===== config.mk =====
export PLATFORM = asap7
export DESIGN_NAME = stream_demux
export DESIGN_NICKNAME = d
export VERILOG_FILES = /design/src/rtl/stream_demux_pkg.sv /design/src/rtl/demux_slot.sv /design/src/rtl/stream_demux.sv
export SDC_FILE = /design/constraint.sdc
export NUM_CORES = 1
export LEC_CHECK = 0
export BUFFER_PORTS_ARGS = -buffer_cell BUFx2_ASAP7_75t_R
export CAP_MARGIN = 20
export CORE_UTILIZATION = 50
export CORNER = BC
export CTS_CLUSTER_DIAMETER = 10
export CTS_CLUSTER_SIZE = 8
export DETAILED_ROUTE_END_ITERATION = 12
export GPL_ROUTABILITY_DRIVEN = 0
export PLACE_DENSITY = 0.76
export SYNTH_ARGS = -nofsm -noshare
export SYNTH_HDL_FRONTEND = slang
export SYNTH_SLANG_ARGS = --single-unit

===== constraint.sdc =====
# times in ps, capacitances in fF
create_clock -name clk -period 387 [get_ports clk]
set_input_delay 77.4 -clock clk [delete_from_list [all_inputs] [get_ports clk]]
set_output_delay 77.4 -clock clk [all_outputs]
set_load 2 [all_outputs]

===== src/rtl/stream_demux_pkg.sv =====
// Shared types and constants for the stream demultiplexer.
package stream_demux_pkg;

    // Occupancy of a one-entry channel slot.
    typedef enum logic {
        EMPTY = 1'b0,
        FULL  = 1'b1
    } slot_state_t;

    // Width of the discarded-beat counter.
    localparam int DROP_CNT_W = 8;

    // Increment that sticks at the all-ones value instead of wrapping.
    function automatic logic [DROP_CNT_W-1:0] sat_inc(input logic [DROP_CNT_W-1:0] v);
        return (&v) ? v : v + 1'b1;
    endfunction

endpackage


===== src/rtl/demux_slot.sv =====
// One-entry output register for a single demux channel. A load always
// wins over a drain, so load+drain in the same edge keeps the slot full
// with the new payload.
module demux_slot
    import stream_demux_pkg::*;
#(
    parameter int DATA_W = 8
) (
    input  logic              clk,
    input  logic              rst_n,
    input  logic              load,
    input  logic [DATA_W-1:0] load_data,
    input  logic              drain_rdy,
    output logic              out_valid,
    output logic [DATA_W-1:0] out_data,
    output logic              free
);

    slot_state_t       state_q, state_d;
    logic [DATA_W-1:0] data_q, data_d;

    // Next-state: load takes priority; drain empties only a full slot.
    always_comb begin
        state_d = state_q;
        data_d  = data_q;
        if (load) begin
            state_d = FULL;
            data_d  = load_data;
        end else if (state_q == FULL && drain_rdy) begin
            state_d = EMPTY;
        end
    end

    // Slot registers; reset clears both occupancy and payload.
    always_ff @(posedge clk or negedge rst_n) begin
        if (!rst_n) begin
            state_q <= EMPTY;
            data_q  <= '0;
        end else begin
            state_q <= state_d;
            data_q  <= data_d;
        end
    end

    assign out_valid = (state_q == FULL);
    assign out_data  = data_q;
    // Free this cycle if empty, or if the current beat leaves at this edge.
    assign free      = (state_q == EMPTY) || drain_rdy;

endmodule


===== src/rtl/stream_demux.sv =====
// Valid/ready stream demultiplexer: routes each input beat to one channel
// (or to all channels on broadcast) through per-channel one-entry slots.
// Beats addressed to a non-existent channel are accepted and dropped.
module stream_demux
    import stream_demux_pkg::*;
#(
    parameter  int DATA_W = 8,
    parameter  int NUM_CH = 8,
    localparam int SEL_W  = (NUM_CH > 1) ? $clog2(NUM_CH) : 1
) (
    input  logic                     clk,
    input  logic                     rst_n,
    input  logic                     in_valid,
    output logic                     in_ready,
    input  logic [DATA_W-1:0]        in_data,
    input  logic [SEL_W-1:0]         in_sel,
    input  logic                     in_bcast,
    output logic [NUM_CH-1:0]        out_valid,
    input  logic [NUM_CH-1:0]        out_ready,
    output logic [NUM_CH*DATA_W-1:0] out_data,
    output logic                     err_sel,
    output logic [DROP_CNT_W-1:0]    drop_cnt
);

    logic [NUM_CH-1:0]       free;
    logic [(1<<SEL_W)-1:0]   free_pad;
    logic [NUM_CH-1:0]       load;
    logic [31:0]             sel_ext;
    logic                    sel_ok;
    logic                    accept;
    logic                    drop;

    logic                    err_sel_q, err_sel_d;
    logic [DROP_CNT_W-1:0]   drop_cnt_q, drop_cnt_d;

    assign sel_ext = 32'(in_sel);
    assign sel_ok  = sel_ext < 32'(NUM_CH);

    // Pad the free vector to the full select range so any in_sel indexes safely.
    always_comb begin
        free_pad               = '0;
        free_pad[NUM_CH-1:0]   = free;
    end

    // Input handshake; in_ready never looks at in_valid.
    always_comb begin
        if (in_bcast) begin
            in_ready = &free;
        end else if (sel_ok) begin
            in_ready = free_pad[in_sel];
        end else begin
            in_ready = 1'b1;
        end
    end

    assign accept = in_valid && in_ready;
    assign drop   = in_valid && !in_bcast && !sel_ok;

    // Per-channel load strobes from the accepted beat.
    always_comb begin
        load = '0;
        for (int k = 0; k < NUM_CH; k++) begin
            load[k] = accept && (in_bcast || (sel_ok && sel_ext == 32'(k)));
        end
    end

    genvar g;
    generate
        for (g = 0; g < NUM_CH; g++) begin : g_slot
            demux_slot #(
                .DATA_W (DATA_W)
            ) u_slot (
                .clk       (clk),
                .rst_n     (rst_n),
                .load      (load[g]),
                .load_data (in_data),
                .drain_rdy (out_ready[g]),
                .out_valid (out_valid[g]),
                .out_data  (out_data[g*DATA_W +: DATA_W]),
                .free      (free[g])
            );
        end
    endgenerate

    // Error pulse and saturating drop count for discarded beats.
    always_comb begin
        err_sel_d  = drop;
        drop_cnt_d = drop ? sat_inc(drop_cnt_q) : drop_cnt_q;
    end

    // Error/drop status registers.
    always_ff @(posedge clk or negedge rst_n) begin
        if (!rst_n) begin
            err_sel_q  <= 1'b0;
            drop_cnt_q <= '0;
        end else begin
            err_sel_q  <= err_sel_d;
            drop_cnt_q <= drop_cnt_d;
        end
    end

    assign err_sel  = err_sel_q;
    assign drop_cnt = drop_cnt_q;

endmodule


==> results.py, run 1 <==
metrics = {
    "outcome": {
        "status": "finished clean",
    },
    "cells_and_area": {
        "seq_area_um2": 27.3,
        "fin_nets": 565,
        "antennaDiodeCount": 0,
        "drive_gt1_share_pct": 33.2,
        "area_growth_pct": 22.4,
        "fillers": 607,
        "multi_input_area_um2": 20.8,
    },
    "pwr": {
        "p_int_w": 0.000718,
        "p_leak_nw": 28.2,
        "power_w": 0.00111,
        "power_frac_comb_pct": 41.3,
        "swShare_pct": 35.2,
        "power_density_nw_per_um2": 16600,
        "vdd_drop_max_v": 0.00586,
        "p_sw_w": 0.000391,
        "pwr-share-seq_pct": 41.5,
        "clkPwrFrac_pct": 17.3,
    },
    "floorplan": {
        "die-width_um": 12.5,
        "die_height_um": 12.5,
        "core_area_um2": 107,
        "io_pins": 105,
        "num_rows": 38,
        "initial_core_util_pct": 51.1,
        "die-area_um2": 155,
    },
    "worst_hold_path": {
        "hold_class": "in2async",
    },
    "worst_setup_path": {
        "path_buf_inv": 1,
        "path_max_fanout": 11,
        "slowest_stage": "DFFASRHQNx1",
        "cp.depth": 5,
        "startpoint_type": "flop",
        "cp_slowest_stage_delay_ps": 56,
        "worstRegToRegCells": 7,
        "required_ps": 310,
        "critical_path.top_delay_family": "simple AND/OR/NAND/NOR gates",
        "crit_type": "reg2out",
        "worstSetupEndpointType": "output port",
        "cp_data_arrival_time_ps": 249,
        "path_cells": "OR3x1 -> OA211x2 -> OR4x1 -> AO21x1 -> BUFx2",
    },
    "cts": {
        "h-tree-depth": 3,
        "postCtsHoldBufs": 0,
        "cts-root-buf": "BUFx2",
        "cts_tree": "done",
        "clockBufferDepth": 2,
        "insertion_delay_ps": 47,
        "numCtsBuffers": 9,
        "clk_pin_slew_worst_paths_ps": 27,
        "clock_sinks": 72,
        "post-cts-setup-buffers": 0,
        "post_cts_resized": 0,
    },
    "logic_synthesis": {
        "postSynthCellCount": 384,
        "ys_top_cells_by_area": "DFFASRHQNx1 50%, AO22x2 8.5%, NOR2x1 8.0%",
        "yosysSeqAreaShare_pct": 49.9,
        "ys_async_sr_fraction_pct": 100,
        "yosysTopAreaCell": "DFFASRHQNx1",
        "yosysMostFrequentCell": "INVx1",
        "synth_compound_area_share_pct": 21.7,
        "synthXorXnorAreaFrac_pct": 0,
        "synth_area_um2": 54.7,
        "ys.flop_type": "DFFASRHQNx1",
        "synthTopCellsByCount": "83 x INVx1, 72 x DFFASRHQNx1, 50 x NOR2x1",
        "syn_area_per_cell_um2": 0.142,
        "yosys.area_share.simple_pct": 16.4,
        "netlist.area_leader.share_pct": 49.9,
        "ys_seq_elements": 72,
        "yosysWarnings": 1,
        "synth_fa_ha_area_share_pct": 0,
        "yosys.cell_types.count": 30,
        "synth_comb_area_leader": "compound AO/OA/AOI/OAI gates",
    },
    "sta": {
        "tightestPinTransition_ps": 88.7,
        "fin_crit_sh_pct": 84.4,
        "setup_tns_ps": 0,
        "fmaxAchievable_mhz": 3060,
        "finalSetupViolCount": 0,
        "hold_viol": 0,
        "grt_setup_unrepaired": "false",
        "post-route-min-period_ps": 327,
        "relSlewSlack_pct": 72.3,
        "skew_ps": 4.13,
        "slew_violations": 0,
    },
    "placement": {
        "hpwlAfterDp_um": 850,
        "port_buffers": 95,
    },
    "detailed_routing": {
        "first_pass_iters": 2,
        "wirelength_um": 1190,
        "viasPerCell": 6.44,
        "route.detailed.drc": 0,
        "final_antenna_net_count": 0,
        "drt_iter0_drc": 120,
        "avgRoutedWirePerCell_um": 1.92,
        "num_vias": 4008,
    },
    "grt": {
        "grt_overflow_total": 0,
        "grt_pass1_vias": 3788,
        "grt_pass1_wl_um": 1860,
        "grtUsageTotal_pct": 9.59,
        "grt_start_max_net_pins": 73,
    },
    "job": {
        "drv_cap": 0,
    },
}
## flip-flops by register name (all words and copies together), names as in the netlist
register	count
g_slot.u_slot.out_data	64
g_slot.u_slot.out_valid	8
## cell usage in the layout, fill, tap and decap left out
cell and count:
AND4x1 3, OA211x2 5, AOI21x1 2, AO22x2 32, AO22x1 16, AO31x2 1, INVx4 1, BUFx3 1
BUFx12 2, AND3x1 26, INVx1 83, BUFx6f 1, OA21x2 9, OR2x2 3, TIELOx1 9, OA31x2 1
BUFx8 2, TIEHIx1 72, OAI21x1 1, OA22x2 1, AO21x1 18, BUFx16f 2, BUFx2 105, AND2x2 3
NAND2x1 6, NOR2x1 50, AO21x2 9, NAND2x2 2, OR3x1 4, OR4x1 3, OA222x2 1, DFFASRHQNx1 72
## per-layer routing
layer | vias to the layer above | global-route usage, % | wire length [um]
M7 | - | 0 | 0
M5 | 0 | 4.55 | 77
M2 | 2158 | 21.8 | 421
M6 | 0 | 0 | 0
M4 | 75 | 3.19 | 140
M1 | 1470 | - | -
M3 | 305 | 18.1 | 554
## layout make-up
| class | count | area share [%] |
|---|---|---|
| sequential | 72 | 40.8 |
| multi-input combinational | 196 | 31.1 |
| timing repair buffer | 99 | 11.7 |
| inverter | 83 | 5.42 |
| tie | 81 | 5.29 |
| tap | 76 | 3.31 |
| clock buffer | 14 | 2.31 |
| clock inverter | 1 | 0.131 |
## worst reg2reg max path: stages (launching register included)
cell,delay [ps]
DFFASRHQNx1,49
OA22x2,23
OA211x2,26
AND4x1,27
AND2x2,53
BUFx6f,41
NOR2x1,24
AO22x2,18
## through the flow
step / util [%] / instances / cell area, um2 / hold slack (ps) / setup slack (ps)
3_3_place_gp: 60.5 / 605 / 64.7 / 43.9 / 73.6
5_1_grt: 62.6 / 622 / 67.0 / 21.8 / 54.5
4_1_cts: 62.0 / 620 / 66.3 / 34.2 / 60.8
2_1_floorplan: - / 463 / 58.1 / 40.9 / 100
3_5_place_dp: 60.5 / 605 / 64.7 / 43.9 / 72.0
6_report: 62.6 / 622 / 67.0 / 25.0 / 60.4
## kinds of logic after synthesis
family | after synthesis
AO/OA/AOI/OAI | 96
other | 2
buffers and inverters | 114
AND/OR/NAND/NOR | 100
flip-flops | 72
## path summary, 6_finish.rpt
check	startpoint	to	slack (ps)
min reg2reg	g_slot[6].u_slot.out_valid	g_slot[6].u_slot.out_valid	45
max in group asynchronous	rst_n	g_slot[0].u_slot.out_data[0]	288
min	rst_n	g_slot[2].u_slot.out_data[5]	25
min in group clk	out_ready[6]	g_slot[6].u_slot.out_valid	35
max	g_slot[6].u_slot.out_valid	in_ready	60
max reg2reg	g_slot[5].u_slot.out_valid	g_slot[4].u_slot.out_data[0]	113
## power by group through the flow
stage,Sequential (W),Combinational [W],Clock [W]
CTS,0.000460,0.000457,0.000192
finish,0.000459,0.000457,0.000191
global placement,0.000467,0.000451,0
global route,0.000466,0.000481,0.000199
floorplan,0.000459,0.000320,0
detailed placement,0.000468,0.000455,0
(Power assumes the default switching activity.)
==> inputs of run 2 (changes only) <==
--- a/config.mk
+++ b/config.mk
@@ -7,13 +7,13 @@
 export LEC_CHECK = 0
 export BUFFER_PORTS_ARGS = -buffer_cell BUFx2_ASAP7_75t_R
 export CAP_MARGIN = 20
-export CORE_UTILIZATION = 50
+export CORE_UTILIZATION = 49
 export CORNER = BC
 export CTS_CLUSTER_DIAMETER = 10
 export CTS_CLUSTER_SIZE = 8
 export DETAILED_ROUTE_END_ITERATION = 12
 export GPL_ROUTABILITY_DRIVEN = 0
-export PLACE_DENSITY = 0.76
+export PLACE_DENSITY = 0.78
 export SYNTH_ARGS = -nofsm -noshare
 export SYNTH_HDL_FRONTEND = slang
 export SYNTH_SLANG_ARGS = --single-unit
==> constraint.sdc (replaced) <==
# times in ps, capacitances in fF
create_clock -name clk -period 300 [get_ports clk]
set_input_delay 60 -clock clk [delete_from_list [all_inputs] [get_ports clk]]
set_output_delay 60 -clock clk [all_outputs]
set_load 2 [all_outputs]
==> results.py, run 2 (synthesis results as in run 1) <==
metrics = {
    "floorplan": {
        "die-area_um2": 158,
        "initial_core_util_pct": 50.6,
        "io_pins": 105,
        "core_area_um2": 108,
        "num_rows": 38,
        "die_height_um": 12.6,
        "die-width_um": 12.6,
    },
    "cts": {
        "numCtsBuffers": 9,
        "post-cts-setup-buffers": 0,
        "clk_pin_slew_worst_paths_ps": 26,
        "cts_tree": "done",
        "postCtsHoldBufs": 0,
        "h-tree-depth": 3,
        "insertion_delay_ps": 46,
        "clockBufferDepth": 2,
        "post_cts_resized": 0,
        "cts-root-buf": "BUFx2",
        "clock_sinks": 72,
    },
    "detailed_routing": {
        "first_pass_iters": 3,
        "route.detailed.drc": 0,
        "viasPerCell": 6.44,
        "drt_iter0_drc": 145,
        "final_antenna_net_count": 0,
        "avgRoutedWirePerCell_um": 1.88,
        "num_vias": 4021,
        "wirelength_um": 1170,
    },
    "sta": {
        "grt_setup_unrepaired": "false",
        "finalSetupViolCount": 0,
        "setup_tns_ps": 0,
        "relSlewSlack_pct": 57.1,
        "slew_violations": 0,
        "fin_crit_sh_pct": 93.7,
        "tightestPinTransition_ps": 137,
        "hold_ws_ps": 18.6,
        "skew_ps": 3.69,
        "fmaxAchievable_mhz": 3560,
        "hold_viol": 0,
        "post-route-min-period_ps": 281,
    },
    "pwr": {
        "vdd_drop_max_v": 0.00743,
        "p_leak_nw": 27.9,
        "power_w": 0.00143,
        "power_density_nw_per_um2": 21400,
    },
    "placement": {
        "port_buffers": 95,
        "hpwlAfterDp_um": 865,
    },
    "cells_and_area": {
        "fin_nets": 566,
        "largest_reg_flops": 64,
        "layout_common_cells": "106 x BUFx2, 83 x INVx1, 72 x DFFASRHQNx1, 72 x TIEHIx1, 50 x NOR2x1",
        "final_common_cell": "BUFx2",
        "fin_util_pct": 61.7,
        "area_growth_pct": 21.9,
        "antennaDiodeCount": 0,
        "drive_gt1_share_pct": 33.4,
    },
    "worst_setup_path": {
        "required_ps": 240,
        "crit_type": "reg2out",
        "path_max_fanout": 4,
        "worstSetupEndpointType": "output port",
        "startpoint_type": "flop",
        "cp_data_arrival_time_ps": 221,
    },
    "grt": {
        "grtUsageTotal_pct": 9.15,
        "grt_pass1_wl_um": 1870,
        "grt_pass1_vias": 3752,
        "grt_overflow_total": 0,
        "grt_start_max_net_pins": 40,
    },
    "outcome": {
        "status": "finished clean",
    },
    "job": {
        "drv_cap": 0,
    },
    "worst_hold_path": {
        "hold_class": "in2reg",
    },
}
run 2: changes by cell type in the layout (fill, tap and decap cells not counted), sizes merged:
cell and change:
BUF +2
run 2: final timing paths:
| kind | start | to | slack (ps) | depth (start not counted) |
|---|---|---|---|---|
| min in group asynchronous | rst_n | g_slot[2].u_slot.out_valid | 32 | 1 |
| worst min-delay path | out_ready[6] | g_slot[6].u_slot.out_valid | 19 | 2 |
| worst max register to register | g_slot[6].u_slot.out_valid | g_slot[6].u_slot.out_data[4] | 56 | 7 |
| worst max-delay path | g_slot[6].u_slot.out_valid | in_ready | 19 | 5 |
| max in group asynchronous | rst_n | g_slot[0].u_slot.out_data[2] | 184 | 2 |
| worst min register to register | g_slot[6].u_slot.out_valid | g_slot[6].u_slot.out_valid | 44 | 1 |
run 2: area by class of cell:
type	instances	area, um2
clock buffers	15	1.62
clock inverters	1	0.0729
fillers	589	41.3
inverters	83	3.63
multi-input cells	196	20.8
flip-flops and latches	72	27.3
well taps	76	2.22
tie cells	81	3.54
repair buffers	100	7.48
run 2: per-stage QoR:
stage / setup slack [ps] / std cells / cell area, um2
final: 18.8 / 624 / 66.7
after global routing: 10.8 / 624 / 66.7
after CTS: 17.7 / 624 / 66.7
after detailed placement: 35.5 / 608 / 65.0
after global placement: 38.8 / 608 / 65.0
after floorplan: 47.8 / 463 / 58.1
run 2: critical path, cell delays in order, from the launching register on:
cell	delay, ps
DFFASRHQNx1	55
OR3x1	24
OA211x2	27
OR4x1	29
AO21x1	20
BUFx2	18
run 2: power by group:
| group | internal, W | switching [W] |
|---|---|---|
| Combinational | 0.000298 | 0.000289 |
| Clock | 0.000125 | 0.000124 |
| Sequential | 0.000506 | 0.0000885 |
| Total | 0.000928 | 0.000502 |
run 2: metal layers:
metal	part of all wire (%)	track usage, %	wire length (um)
M7	0	0	0
M6	0	0	0
M5	4.8	3.59	56
M4	12	3.06	143
M3	49	17.9	573
M2	34	20.6	401
